==> src/rtl/timebase_shift_meter.sv <==
// Measures the cycle delay between a reference timebase sync strobe and a shifted timebase sync strobe.
// Optional feature: define SHIFT_AVERAGE_EN to report the truncated average of four measurements.
module timebase_shift_meter #(
    parameter int unsigned COUNTER_WIDTH = 16
) (
    input  logic                     clockIn,
    input  logic                     reset,
    input  logic                     enable,
    input  logic                     ref_sync,
    input  logic                     shifted_sync,
    output logic [COUNTER_WIDTH-1:0] shift_out,
    output logic                     shift_valid,
    input  logic                     shift_ready,
    output logic                     overflow
);

    localparam int unsigned          ACC_WIDTH = COUNTER_WIDTH + 2;
    localparam logic [COUNTER_WIDTH-1:0] CNT_MAX = {COUNTER_WIDTH{1'b1}};

    typedef enum logic [1:0] {
        IDLE,
        WAIT_REF,
        COUNTING,
        REPORT
    } state_t;

    state_t                   state, state_n;
    logic [COUNTER_WIDTH-1:0] counter, counter_n;
    logic [COUNTER_WIDTH-1:0] shift_out_n;
    logic                     shift_valid_n;
    logic                     overflow_n;

    // Completed single measurement, before reporting or accumulation
    logic                     done;
    logic [COUNTER_WIDTH-1:0] meas;
    logic                     meas_ovf;

`ifdef SHIFT_AVERAGE_EN
    logic [ACC_WIDTH-1:0]     acc, acc_n;
    logic [1:0]               meas_cnt, meas_cnt_n;
    logic                     sat, sat_n;
    logic [ACC_WIDTH-1:0]     acc_sum;
`endif

    always_ff @(posedge clockIn or negedge reset) begin
        if (!reset) begin
            state       <= IDLE;
            counter     <= '0;
            shift_out   <= '0;
            shift_valid <= 1'b0;
            overflow    <= 1'b0;
        end else begin
            state       <= state_n;
            counter     <= counter_n;
            shift_out   <= shift_out_n;
            shift_valid <= shift_valid_n;
            overflow    <= overflow_n;
        end
    end

`ifdef SHIFT_AVERAGE_EN
    always_ff @(posedge clockIn or negedge reset) begin
        if (!reset) begin
            acc      <= '0;
            meas_cnt <= '0;
            sat      <= 1'b0;
        end else begin
            acc      <= acc_n;
            meas_cnt <= meas_cnt_n;
            sat      <= sat_n;
        end
    end
`endif

    always_comb begin
        state_n       = state;
        counter_n     = counter;
        shift_out_n   = shift_out;
        shift_valid_n = shift_valid;
        overflow_n    = overflow;
        done          = 1'b0;
        meas          = '0;
        meas_ovf      = 1'b0;
`ifdef SHIFT_AVERAGE_EN
        acc_n         = acc;
        meas_cnt_n    = meas_cnt;
        sat_n         = sat;
        acc_sum       = '0;
`endif

        if (!enable) begin
            state_n       = IDLE;
            counter_n     = '0;
            shift_valid_n = 1'b0;
`ifdef SHIFT_AVERAGE_EN
            acc_n         = '0;
            meas_cnt_n    = '0;
            sat_n         = 1'b0;
`endif
        end else begin
            case (state)
                IDLE: state_n = WAIT_REF;
                WAIT_REF: begin
                    if (ref_sync && shifted_sync) begin
                        done = 1'b1;
                    end else if (ref_sync) begin
                        counter_n = COUNTER_WIDTH'(1);
                        state_n   = COUNTING;
                    end
                end
                COUNTING: begin
                    // A shifted strobe wins over a simultaneous reference restart
                    if (shifted_sync) begin
                        done = 1'b1;
                        meas = counter;
                    end else if (ref_sync) begin
                        counter_n = COUNTER_WIDTH'(1);
                    end else if (counter == CNT_MAX) begin
                        done     = 1'b1;
                        meas     = CNT_MAX;
                        meas_ovf = 1'b1;
                    end else begin
                        counter_n = counter + COUNTER_WIDTH'(1);
                    end
                end
                REPORT: begin
                    if (shift_valid && shift_ready) begin
                        state_n       = WAIT_REF;
                        shift_valid_n = 1'b0;
                    end
                end
                default: state_n = IDLE;
            endcase

            if (done) begin
                counter_n = '0;
`ifdef SHIFT_AVERAGE_EN
                acc_sum = acc + ACC_WIDTH'(meas);
                if (meas_cnt == 2'd3) begin
                    shift_out_n   = (sat || meas_ovf) ? CNT_MAX : COUNTER_WIDTH'(acc_sum >> 2);
                    overflow_n    = sat || meas_ovf;
                    shift_valid_n = 1'b1;
                    state_n       = REPORT;
                    acc_n         = '0;
                    meas_cnt_n    = '0;
                    sat_n         = 1'b0;
                end else begin
                    acc_n      = acc_sum;
                    meas_cnt_n = meas_cnt + 2'd1;
                    sat_n      = sat || meas_ovf;
                    state_n    = WAIT_REF;
                end
`else
                shift_out_n   = meas;
                overflow_n    = meas_ovf;
                shift_valid_n = 1'b1;
                state_n       = REPORT;
`endif
            end
        end
    end

endmodule

==> config.mk <==
export PLATFORM = asap7
export DESIGN_NAME = timebase_shift_meter
export DESIGN_NICKNAME = d
export VERILOG_FILES = /design/src/rtl/timebase_shift_meter.sv
export SDC_FILE = /design/constraint.sdc
export NUM_CORES = 1
export LEC_CHECK = 0
export BUFFER_PORTS_ARGS = -buffer_cell BUFx2_ASAP7_75t_R
export CAP_MARGIN = 20
export CORE_UTILIZATION = 40
export CORNER = TC
export CTS_BUF_LIST = BUFx8_ASAP7_75t_R
export DETAILED_ROUTE_END_ITERATION = 6
export PLACE_DENSITY = 0.6
export SYNTH_ARGS = -nofsm -noshare
export SYNTH_HDL_FRONTEND = slang
export SYNTH_SLANG_ARGS = --single-unit
==> constraint.sdc <==
# times in ps, capacitances in fF
create_clock -name clockIn -period 360 [get_ports clockIn]
set_input_delay 18 -clock clockIn [delete_from_list [all_inputs] [get_ports clockIn]]
set_output_delay 18 -clock clockIn [all_outputs]
set_load 0.5 [all_outputs]
==> asap7_excerpts/config.mk <==
# From asap7/config.mk (excerpt)
# A value set with ?= is a default, which the design's own settings replace.
export DONT_USE_CELLS          = *x1p*_ASAP7* *xp*_ASAP7*
export DONT_USE_CELLS          += SDF* ICG*
export PLACE_DENSITY ?= 0.60
export MIN_ROUTING_LAYER       ?= M2
export MIN_CLK_ROUTING_LAYER   ?= M4
export MAX_ROUTING_LAYER       ?= M7
==> asap7_excerpts/tech.lef <==
# From asap7/lef/asap7_tech_1x_201209.lef (excerpt)
LAYER M2
  TYPE ROUTING ;
  DIRECTION HORIZONTAL ;
  WIDTH 0.018 ;
  PITCH 0.045 0.036 ;
END M2
LAYER M3
  TYPE ROUTING ;
  DIRECTION VERTICAL ;
  PITCH 0.036 ;
  WIDTH 0.018 ;
END M3
LAYER M4
  TYPE ROUTING ;
  DIRECTION HORIZONTAL ;
  PITCH 0.048 ;
  WIDTH 0.024 ;
END M4
LAYER M5
  TYPE ROUTING ;
  DIRECTION VERTICAL ;
  PITCH 0.048 ;
  WIDTH 0.024 ;
END M5
LAYER M6
  TYPE ROUTING ;
  DIRECTION HORIZONTAL ;
  PITCH 0.064 ;
  WIDTH 0.032 ;
END M6
LAYER M7
  TYPE ROUTING ;
  DIRECTION VERTICAL ;
  PITCH 0.064 ;
  WIDTH 0.032 ;
  TYPE ROUTING ;
  DIRECTION VERTICAL ;
END M7
# From asap7/lef/asap7sc7p5t_28_R_1x_220121a.lef (excerpt)
SITE asap7sc7p5t
  CLASS CORE ;
  SIZE 0.054 BY 0.270 ;
END asap7sc7p5t
==> asap7_excerpts/setRC.tcl <==
# From asap7/setRC.tcl (excerpt)
# Resistance in kohm and capacitance in fF, per um of wire. Final timing uses extracted values instead.
set_layer_rc -layer M2 -resistance 4.62311E-02 -capacitance 1.84542E-01
set_layer_rc -layer M3 -resistance 3.63251E-02 -capacitance 1.53955E-01
set_layer_rc -layer M4 -resistance 2.03083E-02 -capacitance 1.89434E-01
set_layer_rc -layer M5 -resistance 1.93005E-02 -capacitance 1.71593E-01
set_layer_rc -layer M6 -resistance 1.18619E-02 -capacitance 1.76146E-01
set_layer_rc -layer M7 -resistance 1.25311E-02 -capacitance 1.47030E-01
set_wire_rc -signal -resistance 3.23151E-02 -capacitance 1.73323E-01
set_wire_rc -clock -resistance 5.13971E-02 -capacitance 1.44549E-01
==> asap7_excerpts/cells.lib <==
/* An excerpt, not the whole library; the values are those that the flow read. It holds, for a
   selection of cell families, the type with the most instances after synthesis of run 1. It also
   covers part of the worst setup path after synthesis of run 1. Delay tables are given for some
   arcs of that path, cut to the rows and columns near its slews and loads. Of an arc's conditions,
   only those that set its delay on the path are kept. All files have the units and conditions of
   the first. Everything else is left out. */
/* asap7/lib/NLDM/asap7sc7p5t_AO_RVT_TT_nldm_211120.lib.gz */
library (asap7sc7p5t_AO_RVT_TT_nldm_211120) {
  delay_model : table_lookup;
  capacitive_load_unit (1,ff);
  leakage_power_unit : "1pW";
  time_unit : "1ps";
  voltage_unit : "1V";
  input_threshold_pct_fall : 50;
  input_threshold_pct_rise : 50;
  nom_temperature : 25;
  nom_voltage : 0.7;
  output_threshold_pct_fall : 50;
  output_threshold_pct_rise : 50;
  slew_lower_threshold_pct_fall : 10;
  slew_lower_threshold_pct_rise : 10;
  slew_upper_threshold_pct_fall : 90;
  slew_upper_threshold_pct_rise : 90;
  operating_conditions (PVT_0P7V_25C) {
    process : 1;
    temperature : 25;
    voltage : 0.7;
  }
  lu_table_template (delay_template_7x7_x1) {
    variable_1 : input_net_transition;
    variable_2 : total_output_net_capacitance;
  }
  cell (AO21x1_ASAP7_75t_R) {
    area : 0.08748;
    leakage_power () {
      value : 121.333;
    }
    pin (Y) {
      direction : output;
      function : "(A1 * A2) + (B)";
      timing () {
        related_pin : "A1";
        timing_sense : positive_unate;
        timing_type : combinational;
        cell_fall (delay_template_7x7_x1) {
          index_1 ("5, 10, 20");
          index_2 ("0.72, 1.44");
          values ( \
            "19.7031, 22.7409", \
            "21.1685, 24.2102", \
            "24.4273, 27.4572" \
          );
        }
      }
    }
    pin (A1) {
      direction : input;
      capacitance : 0.556025;
      rise_capacitance : 0.556025;
      fall_capacitance : 0.547479;
    }
    pin (A2) {
      direction : input;
      capacitance : 0.57002;
      rise_capacitance : 0.57002;
      fall_capacitance : 0.56961;
    }
    pin (B) {
      direction : input;
      capacitance : 0.570737;
      rise_capacitance : 0.56451;
      fall_capacitance : 0.570737;
    }
  }
}
/* asap7/lib/NLDM/asap7sc7p5t_INVBUF_RVT_TT_nldm_220122.lib.gz */
library (asap7sc7p5t_INVBUF_RVT_TT_nldm_211120) {
  lu_table_template (delay_template_7x7_x1) {
    variable_1 : input_net_transition;
    variable_2 : total_output_net_capacitance;
  }
  cell (BUFx12f_ASAP7_75t_R) {
    area : 0.26244;
    pin (Y) {
      direction : output;
      function : "A";
      timing () {
        related_pin : "A";
        timing_sense : positive_unate;
        timing_type : combinational;
        cell_fall (delay_template_7x7_x1) {
          index_1 ("10, 20, 40");
          index_2 ("5.76, 11.52");
          values ( \
            "18.1214, 20.4883", \
            "21.6225, 23.9807", \
            "27.5888, 30.0249" \
          );
        }
      }
    }
    pin (A) {
      direction : input;
      capacitance : 2.34288;
      rise_capacitance : 2.34288;
      fall_capacitance : 2.34141;
    }
  }
  cell (BUFx2_ASAP7_75t_R) {
    area : 0.0729;
    leakage_power () {
      value : 136.426;
    }
    pin (Y) {
      direction : output;
      function : "A";
    }
    pin (A) {
      direction : input;
      capacitance : 0.534279;
      rise_capacitance : 0.534279;
      fall_capacitance : 0.53423;
    }
  }
  cell (INVx1_ASAP7_75t_R) {
    area : 0.04374;
    leakage_power () {
      value : 51.1588;
    }
    pin (Y) {
      direction : output;
      function : "!A";
    }
    pin (A) {
      direction : input;
      capacitance : 0.619928;
      rise_capacitance : 0.619928;
      fall_capacitance : 0.619647;
    }
  }
}
/* asap7/lib/NLDM/asap7sc7p5t_OA_RVT_TT_nldm_211120.lib.gz */
library (asap7sc7p5t_OA_RVT_TT_nldm_211120) {
  lu_table_template (delay_template_7x7_x1) {
    variable_1 : input_net_transition;
    variable_2 : total_output_net_capacitance;
  }
  cell (OA33x2_ASAP7_75t_R) {
    area : 0.1458;
    pin (Y) {
      direction : output;
      function : "(A1 * B1) + (A1 * B2) + (A1 * B3) + (A2 * B1) + (A2 * B2) + (A2 * B3) + (A3 * B1) + (A3 * B2) + (A3 * B3)";
      timing () {
        related_pin : "B3";
        timing_sense : positive_unate;
        timing_type : combinational;
        when : "(A1 * !A2 * !A3 * !B1 * !B2)";
        cell_fall (delay_template_7x7_x1) {
          index_1 ("10, 20, 40");
          index_2 ("1.44, 2.88");
          values ( \
            "37.1345, 41.8662", \
            "39.6282, 44.3079", \
            "45.7138, 50.374" \
          );
        }
      }
    }
    pin (A1) {
      direction : input;
      capacitance : 0.515753;
      rise_capacitance : 0.514662;
      fall_capacitance : 0.515753;
    }
    pin (A2) {
      direction : input;
      capacitance : 0.48583;
      rise_capacitance : 0.485662;
      fall_capacitance : 0.48583;
    }
    pin (A3) {
      direction : input;
      capacitance : 0.550441;
      rise_capacitance : 0.550441;
      fall_capacitance : 0.542325;
    }
    pin (B1) {
      direction : input;
      capacitance : 0.548862;
      rise_capacitance : 0.542204;
      fall_capacitance : 0.548862;
    }
    pin (B2) {
      direction : input;
      capacitance : 0.529477;
      rise_capacitance : 0.523127;
      fall_capacitance : 0.529477;
    }
    pin (B3) {
      direction : input;
      capacitance : 0.585068;
      rise_capacitance : 0.585068;
      fall_capacitance : 0.585057;
    }
  }
}
/* asap7/lib/NLDM/asap7sc7p5t_SEQ_RVT_TT_nldm_220123.lib */
library (asap7sc7p5t_SEQ_RVT_TT_nldm_220123) {
  lu_table_template (delay_template_7x7) {
    variable_1 : input_net_transition;
    variable_2 : total_output_net_capacitance;
  }
  cell (DFFASRHQNx1_ASAP7_75t_R) {
    area : 0.37908;
    leakage_power () {
      value : 288.555;
    }
    pin (QN) {
      direction : output;
      function : "IQN";
      timing () {
        related_pin : "CLK";
        timing_sense : non_unate;
        timing_type : rising_edge;
        cell_fall (delay_template_7x7) {
          index_1 ("5, 10");
          index_2 ("2.88, 5.76");
          values ( \
            "67.2161, 80.6453", \
            "68.9454, 82.3745" \
          );
        }
      }
    }
    pin (CLK) {
      direction : input;
      capacitance : 0.462899;
      rise_capacitance : 0.462899;
      fall_capacitance : 0.461096;
    }
    pin (D) {
      direction : input;
      capacitance : 0.561679;
      rise_capacitance : 0.561679;
      fall_capacitance : 0.558755;
    }
    pin (RESETN) {
      direction : input;
      capacitance : 0.73979;
      rise_capacitance : 0.73979;
      fall_capacitance : 0.737324;
    }
    pin (SETN) {
      direction : input;
      capacitance : 1.07945;
      rise_capacitance : 1.07724;
      fall_capacitance : 1.07945;
    }
    ff (IQN,IQNN) {
      clear : "!SETN";
      clocked_on : "CLK";
      next_state : "!D";
      preset : "!RESETN";
    }
  }
}
/* asap7/lib/NLDM/asap7sc7p5t_SIMPLE_RVT_TT_nldm_211120.lib.gz */
library (asap7sc7p5t_SIMPLE_RVT_TT_nldm_211120) {
  lu_table_template (delay_template_7x7_x1) {
    variable_1 : input_net_transition;
    variable_2 : total_output_net_capacitance;
  }
  cell (OR4x1_ASAP7_75t_R) {
    area : 0.10206;
    pin (Y) {
      direction : output;
      function : "(A) + (B) + (C) + (D)";
      timing () {
        related_pin : "A";
        timing_sense : positive_unate;
        timing_type : combinational;
        cell_fall (delay_template_7x7_x1) {
          index_1 ("20, 40, 80, 160");
          index_2 ("1.44, 2.88, 5.76");
          values ( \
            "38.9533, 45.5377, 56.5837", \
            "44.657, 51.1899, 62.2446", \
            "53.5045, 60.4767, 71.8602", \
            "66.7744, 73.6248, 84.9738" \
          );
        }
      }
      timing () {
        related_pin : "C";
        timing_sense : positive_unate;
        timing_type : combinational;
        cell_fall (delay_template_7x7_x1) {
          index_1 ("20, 40");
          index_2 ("0.72, 1.44");
          values ( \
            "39.0437, 43.1296", \
            "42.902, 46.9748" \
          );
        }
      }
    }
    pin (A) {
      direction : input;
      capacitance : 0.596175;
      rise_capacitance : 0.596175;
      fall_capacitance : 0.592498;
    }
    pin (B) {
      direction : input;
      capacitance : 0.551855;
      rise_capacitance : 0.541074;
      fall_capacitance : 0.551855;
    }
    pin (C) {
      direction : input;
      capacitance : 0.547777;
      rise_capacitance : 0.537029;
      fall_capacitance : 0.547777;
    }
    pin (D) {
      direction : input;
      capacitance : 0.567232;
      rise_capacitance : 0.554792;
      fall_capacitance : 0.567232;
    }
  }
}
After elaboration in Yosys (flattened, before gate mapping)
Cells that the tools add are included.
{"block": "op_classes", "add_sub_neg": 1, "eq_ne": 13, "muxes": 30, "reduce_logical": 7}
{"op": "$mux W16", "count": 11}
{"op": "$pmux W16 S2", "count": 1}
{"op": "$add A16 B1 Y16 const B", "count": 1}
{"op": "$eq A16 B16 Y1 const B", "count": 1}
{"op": "$ne A4 B4 Y1 const B", "count": 4}
{"op": "$mux W1", "count": 11}
{"op": "$mux W2", "count": 5}
{"op": "$ne A3 B1 Y1 const B", "count": 2}
{"op": "$pmux W2 S3", "count": 1}
{"op": "$ne A5 B1 Y1 const B", "count": 1}
{"op": "$ne A5 B5 Y1 const B", "count": 1}
{"op": "$reduce_and A5 Y1", "count": 1}
{"op": "$eq A2 B2 Y1 const B", "count": 2}
{"op": "$ne A4 B1 Y1 const B", "count": 1}
{"op": "$reduce_and A2 Y1", "count": 2}
{"op": "$reduce_and A4 Y1", "count": 1}
{"op": "$eq A2 B1 Y1 const B", "count": 1}
{"op": "$logic_and A1 B1 Y1", "count": 2}
{"op": "$logic_not A2 Y1", "count": 1}
{"op": "$pmux W1 S2", "count": 1}
{"block": "word_totals", "reg_bits": 36, "inputBits": 6, "wordCells": 56}

Depth between registers and ports, before layout
Gate-level depths: netlist of run 1.
{"block": "logic_depth", "depth_word": 8, "depth_mapped": 9, "mapped_depth_nobuf": 5}

Worst setup path after synthesis of run 1
No wires, ideal clock.
{"block": "synth_path", "kind": "flip-flop to flip-flop", "startpoint": "register counter[10]", "endpoint": "register shift_out[12]", "setup_time_ps": 28.0, "arrival_ps": 306.1, "required_ps": 332.0, "path_slack_ps": 25.9, "path_stages_with_launch": 9, "period_less_slack_ps": 334.1, "cell_sequence": "DFFASRHQNx1 -> OR4x1 -> OR4x1 -> OA33x2 -> BUFx6f -> AO21x1 -> BUFx6f -> BUFx12f -> AOI21x1"}
{"block": "synth_between", "elab_chain_len": 7, "word_cells_on_any_way": 11, "cone_classes": "1 x eq/ne; 9 x mux; 1 x reduce/logical"}
{"item": "start, declared", "line": "28", "source": "logic [COUNTER_WIDTH-1:0] counter, counter_n;"}
{"item": "start signal, assigned", "line": "54", "source": "counter <= counter_n;"}
{"item": "$eq A16 B16 Y1 *", "line": "118", "source": "end else if (counter == CNT_MAX) begin"}
{"item": "$mux W1", "line": "118"}
{"item": "$mux W1", "line": "116", "source": "end else if (ref_sync) begin"}
{"item": "$mux W1", "line": "113", "source": "if (shifted_sync) begin"}
{"item": "$pmux W1 S2", "line": "101", "source": "case (state)"}
{"item": "$mux W1", "line": "91", "source": "if (!enable) begin"}
{"item": "$reduce_and A2 Y1 (no source line)"}
{"item": "end signal, assigned", "line": "55", "source": "shift_out <= shift_out_n;"}
{"item": "end, declared", "line": "11", "source": "output logic [COUNTER_WIDTH-1:0] shift_out,"}
Mark *: on every way between the ends. The rest lies on a longest branch, timed or not. The select of a mux whose other input is x is not followed.
A chain may end at the register's enable or synchronous reset.

Worst setup path after layout of run 1
{"block": "layout_path", "startpoint": "register state[0]", "endpoint": "register counter[5]"}
{"block": "layout_between", "elab_chain_len": 5, "word_cells_on_any_way": 13, "cone_classes": "7 x eq/ne; 5 x mux; 1 x reduce/logical"}
{"item": "start, declared", "line": "27", "source": "state_t state, state_n;"}
{"item": "start signal, assigned", "line": "53", "source": "state <= state_n;"}
{"item": "$eq A2 B2 Y1 or $eq A2 B1 Y1 (tied branches)", "line": "101"}
{"item": "$pmux W1 S2", "line": "101"}
{"item": "$mux W1", "line": "91"}
{"item": "$ne A5 B5 Y1 (no source line) (tied with other cells)"}
{"item": "$reduce_and A5 Y1 (no source line) or $mux W16 (tied branches)"}
Parallel ways exist; a longest one is shown, timed or not. The select of a mux whose other input is x is not followed.

The excerpt's cells in the synthesized netlist of run 1
{"cell_type": "INVx1", "count": 40, "total_area_um2": 1.750}
{"cell_type": "DFFASRHQNx1", "count": 36, "total_area_um2": 13.647}
{"cell_type": "AO21x1", "count": 22, "total_area_um2": 1.925}
{"cell_type": "BUFx2", "count": 13, "total_area_um2": 0.948}
{"cell_type": "OR4x1", "count": 7, "total_area_um2": 0.714}
{"cell_type": "BUFx12f", "count": 1, "total_area_um2": 0.262}
{"cell_type": "OA33x2", "count": 1, "total_area_um2": 0.146}
{"cell_type": "other types (20)", "count": 112, "total_area_um2": 13.122}
{"cell_type": "total", "count": 232, "total_area_um2": 32.513}

Worst setup path after synthesis of run 1, arc by arc
No wires, ideal clock.
{"block": "synth_path_start", "kind": "flip-flop to flip-flop", "launch_clock_arrival_ps": 0.0}
{"cell_type": "DFFASRHQNx1", "pins": "CLK -> QN", "edges": "rise -> fall", "in_slew_ps": 0.0, "output_load_fF": 4.46, "arc_delay_ps": 72.8}
{"cell_type": "OR4x1", "pins": "A -> Y", "edges": "fall -> fall", "in_slew_ps": 48.2, "output_load_fF": 2.72, "arc_delay_ps": 52.4}
{"cell_type": "OR4x1", "pins": "C -> Y", "edges": "fall -> fall", "in_slew_ps": 28.2, "output_load_fF": 0.59, "arc_delay_ps": 39.9}
{"cell_type": "OA33x2", "pins": "B3 -> Y", "edges": "fall -> fall", "in_slew_ps": 13.3, "output_load_fF": 1.20, "arc_delay_ps": 37.2}
{"cell_type": "BUFx6f", "pins": "A -> Y", "edges": "fall -> fall", "in_slew_ps": 16.1, "output_load_fF": 7.45, "arc_delay_ps": 23.2}
{"cell_type": "AO21x1", "pins": "A1 -> Y", "edges": "fall -> fall", "in_slew_ps": 13.2, "output_load_fF": 1.20, "arc_delay_ps": 24.3}
{"cell_type": "BUFx6f", "pins": "A -> Y", "edges": "fall -> fall", "in_slew_ps": 13.9, "output_load_fF": 9.25, "arc_delay_ps": 23.6}
{"cell_type": "BUFx12f", "pins": "A -> Y", "edges": "fall -> fall", "in_slew_ps": 15.2, "output_load_fF": 9.62, "arc_delay_ps": 21.5}
{"cell_type": "AOI21x1", "pins": "A2 -> Y", "edges": "fall -> rise", "in_slew_ps": 11.1, "output_load_fF": 0.56, "arc_delay_ps": 11.3}
{"block": "synth_path_end", "arrival_ps": 306.1, "required_ps": 332.0, "path_slack_ps": 25.9}

==> qor.txt, run 1 <==
Status -> complete, but fails checks
Failing checks -> hold timing
FF+latch area -> 13.6 sq um
DP HPWL -> 473 microns
H-tree lvl count -> 2
Fin. Hold Viols -> 17
Num CTS Buffers -> 5
Most Crowded Layer GR -> M2
First-pass GRT wire length -> 1030 microns
Synthesized flop and latch total -> 36
GRT M4 Usage -> 2.02%
Die area -> 121 sq um
Vias in the first global route -> 2177
Final GP Congestion -> 0.574
Layout Skew -> 2.11 ps
WS Path Type -> register to register
NumNets Final -> 299
Distinct cells, synth -> 27
Compound-cell area share of the yosys netlist -> 33.2%
Share of cells above drive strength 1 -> 19.7%
Post-CTS Setup Bufs -> 0
Largest family of logic cells by synthesized area -> compound AO/OA/AOI/OAI gates
Std-Cell Rows -> 33
Final wirelength -> 625 microns
DRC -> 0
Yosys top cell by area -> DFFASRHQNx1
Pins Over Slew Limit -> 0
Max-Cap Viols -> 0
Sequential area share after synthesis -> 42.0%
CTS tree -> built
Simple-gate share of the synthesized area -> 14.3%
Routed Antenna Nets -> 0
Most common cell after layout, fill and taps aside -> INVx1
Switching part of the total -> 31.4%
Core Util, Final -> 48.0%
Clock Sinks -> 36
Setup violations, final -> 0
Hold Path Class -> primary input to asynchronous set/reset pin
Max FO, Critical Path -> 12
CP Data Arrival Time -> 353 ps
Footprint of the multi-input gates -> 15.4 sq um
Via/cell ratio -> 6.81
Total track usage -> 6.48%
Synth area leaders -> DFFASRHQNx1, AOI211x1, AO32x1, AO21x1, AOI21x1
Cells after Synth -> 232
Worst-path clk slew -> 15 ps
IO Count -> 24
Syn Area/Cell -> 0.140 sq um
F_max -> 3090 MHz
Post-Syn Area -> 32.5 sq um
Power Internal -> 219 uW
Endpoint class of the critical path -> register
Routing usage on M3 -> 12.8%
Maximum VDD drop -> 0.00213 V
Post-synth top area share -> 42.0%
Filler Cells Inserted -> 427
Clock Latency Late Sink -> 47 ps
Average wire per standard cell -> 1.74 microns
Ys Warns -> 1
Initial DRT Pass Iterations -> 4
Core Area -> 79.9 sq um
Tmin final -> 323 ps
IO buf count -> 23
Leak pwr -> 0.0257 uW
Crit-path slowest cell -> DFFASRHQNx1
Slew HR -> 50.2%
Largest net degree at the start of global routing -> 37
RSZ-0062 raised after global routing -> false
Grt ovf -> 0
Clock buffer depth -> 2
Layout area overhead -> 17.9%
# hold bufs at CTS -> 1
CTS root buf -> BUFx8
XOR/XNOR share of the synthesized area -> 0%
Iter 0 DRT Violations -> 57
Worst path cell trace -> INVx1, OR5x1, AOI21x1, AND4x1, AO21x1
Startpoint Class -> register
Fin crit share -> 89.8%
Initial core utilization -> 40.7%
Flop pwr share -> 43.8%
Cts repair resizes -> 0
Clock power share -> 31.1%
Hold_ws -> -1.88 ps
Via count -> 2451
Chip Height -> 11.0 microns
Net Switching -> 100 uW
M2 Usage GRT -> 14.9%
Combinational share of power -> 25.1%
Slowest Stage Delay on Critical Path -> 76 ps
Final TNS setup -> 0 ps
Adder-cell area share of the yosys netlist -> 0%
Most frequent cells in the layout -> INVx1, DFFASRHQNx1, TIEHIx1, BUFx2, AO21x1
Worst-margin pin slew -> 159 ps
Diode count -> 0
Power Dens Cells -> 8330 mW/mm^2
Crit path required time -> 390 ps
Die W -> 11.0 microns
[cell families after synthesis]
logic type | Yosys count
simple gates | 48
other cells | 1
compound gates | 90
flops | 36
buf+inv | 57
[power by group through the flow]
stage	combinational (uW)	sequential (uW)	clock [uW]
6_report	80.1	140	99.4
3_3_place_gp	79.6	143	0
2_1_floorplan	49.0	140	0
5_1_grt	86.6	142	103
4_1_cts	81.4	140	100
3_5_place_dp	80.5	142	0
[sequential cells by signal, summed over array words and instances (netlist names)]
register,count
counter,16
overflow,1
shift_out,16
shift_valid,1
state,2
[cell usage after synthesis]
cell,number
TIEHIx1,1
OA21x2,7
OAI21x1,7
BUFx2,13
INVx1,40
NOR3x1,2
DFFASRHQNx1,36
AO22x1,1
OR2x6,1
AND4x1,3
BUFx12f,1
AO21x1,22
AOI211x1,16
OR4x1,7
BUFx6f,3
AND5x1,1
NOR2x1,3
OA33x2,1
AND2x2,3
AND3x1,7
OR3x1,9
OR2x2,2
NAND2x1,9
AOI21x1,16
OR5x1,1
AO221x1,2
AO32x1,18
[worst paths after layout]
| check | start | slack [ps] | to | cells after the start |
|---|---|---|---|---|
| worst min-delay path | reset | -2 | counter[3] | 1 |
| max in group asynchronous | reset | 329 | shift_out[15] | 1 |
| worst max-delay path | state[0] | 37 | counter[5] | 5 |
| worst max register to register | state[0] | 37 | counter[5] | 5 |
| min in group clockIn | enable | 10 | state[1] | 3 |
| worst min register to register | shift_out[1] | 57 | shift_out[1] | 1 |
[metal layers]
layer  share of wire (%)  wire, microns  vias up
M2                    40            251     1360
M6                     0              0        0
M3                    48            300      145
M1                     -              -      917
M5                   3.2             20        0
M4                   8.3             52       29
M7                     0              0        -
[cell type report]
type	instances	area share (%)
Inverter	40	4.56
Sequential cell	36	35.6
Clock buffer	6	2.74
Tie cell	36	4.11
Multi-Input combinational cell	138	40.2
Timing Repair Buffer	36	7.45
Tap cell	66	5.02
Clock inverter	2	0.304
[worst max-delay path, delay by kind of cell, from the launching register on]
| kind | cells | cell delay, ps |
|---|---|---|
| buffers and inverters | 1 | 36 |
| flip-flops | 1 | 76 |
| AO/OA/AOI/OAI | 2 | 76 |
| AND/OR/NAND/NOR | 2 | 114 |
[through the flow]
| stage | instances | cell area [sq um] | setup WS [ps] | total power [uW] | hold WS [ps] |
|---|---|---|---|---|---|
| 2_1_floorplan | 267 | 34.0 | 25.9 | 189 | -3.16 |
| 3_3_place_gp | 351 | 37.1 | 43.2 | 222 | 45.4 |
| 3_5_place_dp | 351 | 37.1 | 38.3 | 223 | 45.5 |
| 4_1_cts | 360 | 38.3 | 42.7 | 322 | 1.28 |
| 5_1_grt | 360 | 38.3 | 27.3 | 331 | 3.99 |
| 6_report | 360 | 38.3 | 36.6 | 319 | -1.88 |
Power figures use the tool's default switching activity.
==> inputs of run 2 (changes only) <==
==> constraint.sdc (replaced) <==
# times in ps, capacitances in fF
create_clock -name clockIn -period 380 [get_ports clockIn]
set_input_delay 19 -clock clockIn [delete_from_list [all_inputs] [get_ports clockIn]]
set_output_delay 19 -clock clockIn [all_outputs]
set_load 0.5 [all_outputs]
==> run 2 against run 1 <==
The flow still finishes with violations (hold timing). Clock power fell by 9.1%. Register-to-register slack improved by 13 ps. Via count decreased by 2.1%. Cell count fell by 1.9%. Worst hold slack better by 1.4 ps. Fmax decreased by 2.2%. Flip-flop and latch count is the same. Die area unchanged. First-iteration DRC count rose by 37%. Combinational power fell by 10%. Sequential share of layout area rose by 0.70 points. Total power down 7.3%. Critical endpoint is now state[0]. Highest routed layer unchanged.
==> qor.txt, run 2 (synthesis results as in run 1) <==
Status -> complete, but fails checks
Failing checks -> hold timing
Layout Skew -> 3.01 ps (+0.903 ps)
Final wirelength -> 618 microns (-1.1%)
WS Path Type -> register to register
Clock Latency Late Sink -> 49 ps (about the same)
M3 WL -> 296 microns (-1.3%)
Most frequent cells in the layout -> INVx1, DFFASRHQNx1, TIEHIx1, BUFx2, AO21x1
RSZ-0062 raised after global routing -> false
H-tree lvl count -> 2 (unchanged)
Average wire per standard cell -> 1.75 microns (+0.84%)
CP Data Arrival Time -> 359 ps (+6 ps)
Fin. Hold Viols -> 4 (-13)
Post-CTS Setup Bufs -> 0 (unchanged)
Max FO, Critical Path -> 18 (+6)
Worst path cell trace -> OR4x1, OR2x6, OA33x2, BUFx3, AO221x1, OAI21x1
Largest net degree at the start of global routing -> 37 (unchanged)
Total track usage -> 6.53% (+0.043 points)
F_max -> 3020 MHz (-2.2%)
Core Area -> 79.9 sq um (unchanged)
NumNets Final -> 292 (-2.3%)
M2 WL -> 253 microns (+0.80%)
Share of cells above drive strength 1 -> 17.8% (-2.0 points)
Clock Sinks -> 36 (unchanged)
Hold Path Class -> primary input to asynchronous set/reset pin
Clock buffer depth -> 2 (unchanged)
Fin crit share -> 87.0% (-2.8 points)
CTS root buf -> BUFx8
Final TNS setup -> 0 ps (unchanged)
Setup violations, final -> 0 (unchanged)
DRC -> 0 (unchanged)
Iter 0 DRT Violations -> 78 (+37%)
Initial core utilization -> 40.7% (unchanged)
Via count -> 2399 (-2.1%)
Maximum VDD drop -> 0.00238 V (+12%)
IO buf count -> 23 (unchanged)
Slew HR -> 49.2% (-1.0 points)
Most common cell after layout, fill and taps aside -> INVx1
Max-Cap Viols -> 0 (unchanged)
Via/cell ratio -> 6.80 (-0.18%)
Detail Route M4 WL -> 50 microns (-3.8%)
Tmin final -> 331 ps (+7.23 ps)
Chip Height -> 11.0 microns (unchanged)
Worst-margin pin slew -> 163 ps (+3.23 ps)
Crit-path slowest cell -> DFFASRHQNx1
Cts repair resizes -> 0 (unchanged)
Slowest Stage Delay on Critical Path -> 70 ps (-6 ps)
DP HPWL -> 454 microns (-4.0%)
# hold bufs at CTS -> 1 (unchanged)
Routed Antenna Nets -> 0 (unchanged)
Std-Cell Rows -> 33 (unchanged)
Diode count -> 0 (unchanged)
Die W -> 11.0 microns (unchanged)
Largest registers -> counter (16), shift_out (16), state (2)
Num CTS Buffers -> 5 (unchanged)
Initial DRT Pass Iterations -> 3 (-1)
Power Dens Cells -> 7870 mW/mm^2 (-5.5%)
Pins Over Slew Limit -> 0 (unchanged)
Grt ovf -> 0 (unchanged)
Vias in the first global route -> 2140 (-1.7%)
First-pass GRT wire length -> 1040 microns (+0.87%)
Crit path required time -> 408 ps (+18 ps)
Final GP Congestion -> 0.534 (-7.0%)
Startpoint Class -> register
Worst-path clk slew -> 18 ps (+2 ps)
Hold_ws -> -0.514 ps (+1.36 ps)
Endpoint class of the critical path -> register
IO Count -> 24 (unchanged)
Layout area overhead -> 15.7%
CTS tree -> built
Die area -> 121 sq um (unchanged)
Leak pwr -> 0.0241 uW (-6.3%)
-- run 2: cell count changes in the layout (fill, tap and decap cells not counted), sizes merged --
cell	change
BUF	-8
INV	+1
-- run 2: cell type report --
cell class                 count  area [sq um]
clock inverter                 3         0.219
fill                         428          42.3
inverter                      40          1.75
tie                           36          1.57
clock buffer                   5         0.875
tap                           66          1.92
sequential                    36          13.6
multi-input combinational    138          15.4
timing repair buffer          29          2.19
-- run 2: final timing paths --
kind | start | endpoint | slack [ps] | cells after the start
max | counter[1] | state[0] | 49 | 6
min | reset | counter[7] | -0.5 | 1
max reg2reg | counter[1] | state[0] | 49 | 6
min reg2reg | shift_out[7] | shift_out[7] | 58 | 1
max in group asynchronous | reset | shift_out[11] | 350 | 1
min in group clockIn | enable | counter[0] | 12 | 3
-- run 2: where the power goes --
part           internal (uW)  leakage (uW)  switching [uW]  total [uW]
clock                   47.8       0.00142            42.6        90.4
sequential               115       0.00576            18.9         134
combinational           36.3        0.0169            35.6        71.9
-- run 2: critical path: cells and delay by family (launching register included) --
family	cells	cell delay, ps
AOI/OAI and AO/OA	3	88
and+or+nand+nor	2	111
DFF	1	70
buffers and inverters	1	38
-- run 2: per-stage QoR --
| stage | area (sq um) | total power [uW] | worst slack, ps | std cells | utilization [%] |
|---|---|---|---|---|---|
| finish | 37.6 | 296 | 49.3 | 353 | 47.1 |
| global route | 37.6 | 309 | 41.1 | 353 | 47.1 |
| CTS | 37.6 | 299 | 52.7 | 353 | 47.1 |
| detailed placement | 36.4 | 209 | 46.9 | 344 | 45.6 |
| global placement | 36.4 | 208 | 51.5 | 344 | 45.6 |
| floorplan | 34.0 | 179 | 45.9 | 267 | - |
-- run 2: per-layer routing --
layer  share of wire [%]  vias to the layer above  global-route usage (%)
M7                     0                        -                       0
M6                     0                        0                       0
M5                   2.9                        0                    1.75
M4                   8.1                       20                    1.85
M3                    48                      121                    12.4
M2                    41                     1355                    15.9
M1                     -                      903                       -
==> inputs of run 3 (changes only) <==
--- a/config.mk
+++ b/config.mk
@@ -5,6 +5,7 @@
 export SDC_FILE = /design/constraint.sdc
 export NUM_CORES = 1
 export LEC_CHECK = 0
+export ABC_AREA = 1
 export BUFFER_PORTS_ARGS = -buffer_cell BUFx2_ASAP7_75t_R
 export CAP_MARGIN = 20
 export CORE_UTILIZATION = 40
==> constraint.sdc (replaced) <==
# times in ps, capacitances in fF
create_clock -name clockIn -period 351 [get_ports clockIn]
set_input_delay 17.55 -clock clockIn [delete_from_list [all_inputs] [get_ports clockIn]]
set_output_delay 17.55 -clock clockIn [all_outputs]
set_load 0.5 [all_outputs]
==> run 3 against run 2 <==
Wire length is 3.9% lower. Count of clock-buffer cells in the layout stayed put. Highest routed layer unchanged. Critical path type unchanged. Cell area is 6.3% higher. Fmax is 0.41% higher. The run still ends with hold timing unresolved. Synthesized area is 4.4% higher. Synthesized cell count is 12% higher. Core utilization is 1.8 points higher. Sequential power is 31% higher. Global-route usage is 0.40 points lower. Total power is 56% higher. Clock skew is 0.22 ps lower. Cell count is 11% higher.
==> qor.txt, run 3 <==
Worst-path clk slew -> 16 ps (about the same)
RSZ-0062 raised after global routing -> false
IO Count -> 24 (unchanged)
Largest family of logic cells by synthesized area -> simple AND/OR/NAND/NOR gates
R2r setup slk -> 22 ps (-28 ps)
Clock Latency Late Sink -> 48 ps (about the same)
IO buf count -> 23 (unchanged)
Hold Path Class -> primary input to asynchronous set/reset pin
Most common cell after layout, fill and taps aside -> INVx1
Synthesized flop and latch total -> 36 (unchanged)
WS Path Type -> register to register
Total track usage -> 6.12% (-0.40 points)
Yosys top cell by area -> DFFASRHQNx1
Synth area leaders -> DFFASRHQNx1, NAND2x1, OAI21x1, INVx1, OA21x2
Final wirelength -> 594 microns (-3.9%)
Iter 0 DRT Violations -> 54 (-31%)
Largest registers -> counter (16), shift_out (16), state (2)
Tmin final -> 329 ps (-1.35 ps)
# hold bufs at CTS -> 0 (-1)
Max-Cap Viols -> 0 (unchanged)
Startpoint Class -> register
Cts repair resizes -> 0 (unchanged)
Initial core utilization -> 41.5% (+0.77 points)
Post-Syn Area -> 33.9 sq um (+4.4%)
Average wire per standard cell -> 1.52 microns (-13%)
Fin crit share -> 93.8% (+6.8 points)
CP Data Arrival Time -> 359 ps (about the same)
Std-Cell Rows -> 33 (unchanged)
Hold_ws -> -2.94 ps (-2.42 ps)
Final GP Congestion -> 0.525 (-1.7%)
CTS root buf -> BUFx8
Ys flop type -> DFFASRHQNx1
Slowest Stage Delay on Critical Path -> 78 ps (+8 ps)
Post-CTS Setup Bufs -> 0 (unchanged)
Routed Antenna Nets -> 0 (unchanged)
M2 WL -> 255 microns (+0.79%)
M3 WL -> 290 microns (-2.0%)
CTS tree -> built
Power Dens Cells -> 11600 mW/mm^2 (+47%)
Most frequent cells in the layout -> INVx1, NAND2x1, DFFASRHQNx1, TIEHIx1, BUFx2
Core Area -> 81.8 sq um (+2.4%)
DP HPWL -> 467 microns (+2.9%)
Endpoint class of the critical path -> register
Status -> complete, but fails checks
Share of cells above drive strength 1 -> 23.7% (+5.9 points)
Die W -> 11.2 microns (+1.8%)
F_max -> 3040 MHz (+0.41%)
Pins Over Slew Limit -> 0 (unchanged)
Slew HR -> 48.9% (-0.36 points)
H-tree lvl count -> 2 (unchanged)
Diode count -> 0 (unchanged)
Clock buffer depth -> 2 (unchanged)
Compound-cell area share of the yosys netlist -> 16.7% (-17 points)
Post-synth top cells -> INVx1, NAND2x1, DFFASRHQNx1, OAI21x1, NOR2x1
Chip Height -> 11.2 microns (+1.8%)
Adder-cell area share of the yosys netlist -> 0% (unchanged)
Clock Sinks -> 36 (unchanged)
CP top delay family -> simple AND/OR/NAND/NOR gates
Final TNS setup -> 0 ps (unchanged)
Worst path cell trace -> NOR2x2, NAND2x2, NOR2x2, NAND2x2, OAI21x1, AOI21x1, NOR2x2, NAND2x2, OA21x2
Post-synth top area share -> 40.2% (-1.7 points)
Via count -> 2204 (-8.1%)
Crit path buf inv count -> 0 (-1)
Worst-margin pin slew -> 164 ps (+1.14 ps)
Syn Area/Cell -> 0.130 sq um (-6.9%)
Simple-gate share of the synthesized area -> 32.1% (+18 points)
Via/cell ratio -> 5.64 (-17%)
Failing checks -> hold timing
Grt ovf -> 0 (unchanged)
XOR/XNOR share of the synthesized area -> 1.89% (+1.9 points)
Sequential area share after synthesis -> 40.2% (-1.7 points)
Core Util, Final -> 48.9% (+1.8 points)
NumNets Final -> 330 (+13%)
Crit-path slowest cell -> DFFASRHQNx1
Largest net degree at the start of global routing -> 37 (unchanged)
Vias in the first global route -> 2117 (-1.1%)
DRC -> 0 (unchanged)
Crit path required time -> 381 ps (-27 ps)
Ys Warns -> 1 (unchanged)
Async set-reset flop share out of synthesis -> 100% (unchanged)
Die area -> 126 sq um (+3.6%)
Detail Route M4 WL -> 33 microns (-34%)
Initial DRT Pass Iterations -> 2 (-1)
Leak pwr -> 0.0264 uW (+9.4%)
Layout area overhead -> 17.8%
Num CTS Buffers -> 5 (unchanged)
Distinct cells, synth -> 25 (-7.4%)
Max FO, Critical Path -> 15 (-3)
Cells after Synth -> 260 (+12%)
First-pass GRT wire length -> 999 microns (-3.9%)
Maximum VDD drop -> 0.00295 V (+24%)
Fin. Hold Viols -> 13 (+9)
Layout Skew -> 2.79 ps (-0.225 ps)
Setup violations, final -> 0 (unchanged)
## run 3: kinds of logic (layout without fill, tap and decap cells)
| family | Yosys count | count (layout) |
|---|---|---|
| flops | 36 | 36 |
| other cells | 1 | 36 |
| simple gates | 111 | 111 |
| compound gates | 52 | 52 |
| xor+xnor | 4 | 4 |
| buf+inv | 56 | 86 |
## run 3: routing by layer
| metal | vias to the layer above | global-route usage, % | share of wire (%) |
|---|---|---|---|
| M1 | 910 | - | - |
| M2 | 1214 | 14.7 | 43 |
| M3 | 64 | 12.1 | 49 |
| M4 | 16 | 1.48 | 5.6 |
| M5 | 0 | 1.58 | 2.4 |
| M6 | 0 | 0 | 0 |
| M7 | - | 0 | 0 |
## run 3: metrics by stage
| step | std cells | cell area (sq um) | power, uW | hold slack, ps | setup WS [ps] |
|---|---|---|---|---|---|
| 2_1_floorplan | 295 | 35.5 | 322 | -3.61 | 44.0 |
| 3_3_place_gp | 383 | 38.9 | 374 | 52.5 | 29.3 |
| 3_5_place_dp | 383 | 38.9 | 375 | 53.9 | 26.5 |
| 4_1_cts | 391 | 40.0 | 469 | 1.51 | 23.3 |
| 5_1_grt | 391 | 40.0 | 484 | 3.38 | 9.57 |
| 6_report | 391 | 40.0 | 463 | -2.94 | 21.7 |
## run 3: cell type report
| class | instances | area [sq um] |
|---|---|---|
| multi-input cells | 167 | 17.2 |
| inverters | 46 | 2.06 |
| clock inverters | 3 | 0.175 |
| tie cells | 36 | 1.57 |
| fillers | 485 | 41.8 |
| clock buffers | 5 | 0.875 |
| repair buffers | 32 | 2.52 |
| flip-flops and latches | 36 | 13.6 |
| well taps | 66 | 1.92 |
## run 3: path summary, 6_finish.rpt
kind	from	to	cells past startpoint
setup / recovery	counter[1]	shift_out[3]	9
hold / removal	reset	counter[13]	1
setup reg to reg	counter[1]	shift_out[3]	9
hold reg to reg	shift_out[15]	shift_out[15]	1
max in group asynchronous	reset	shift_out[1]	1
min in group clockIn	enable	counter[0]	4
## run 3: power breakdown
part | switching, uW | internal [uW]
logic | 98.9 | 95.2
clock network | 43.3 | 50.8
registers | 27.3 | 148
total | 169 | 294
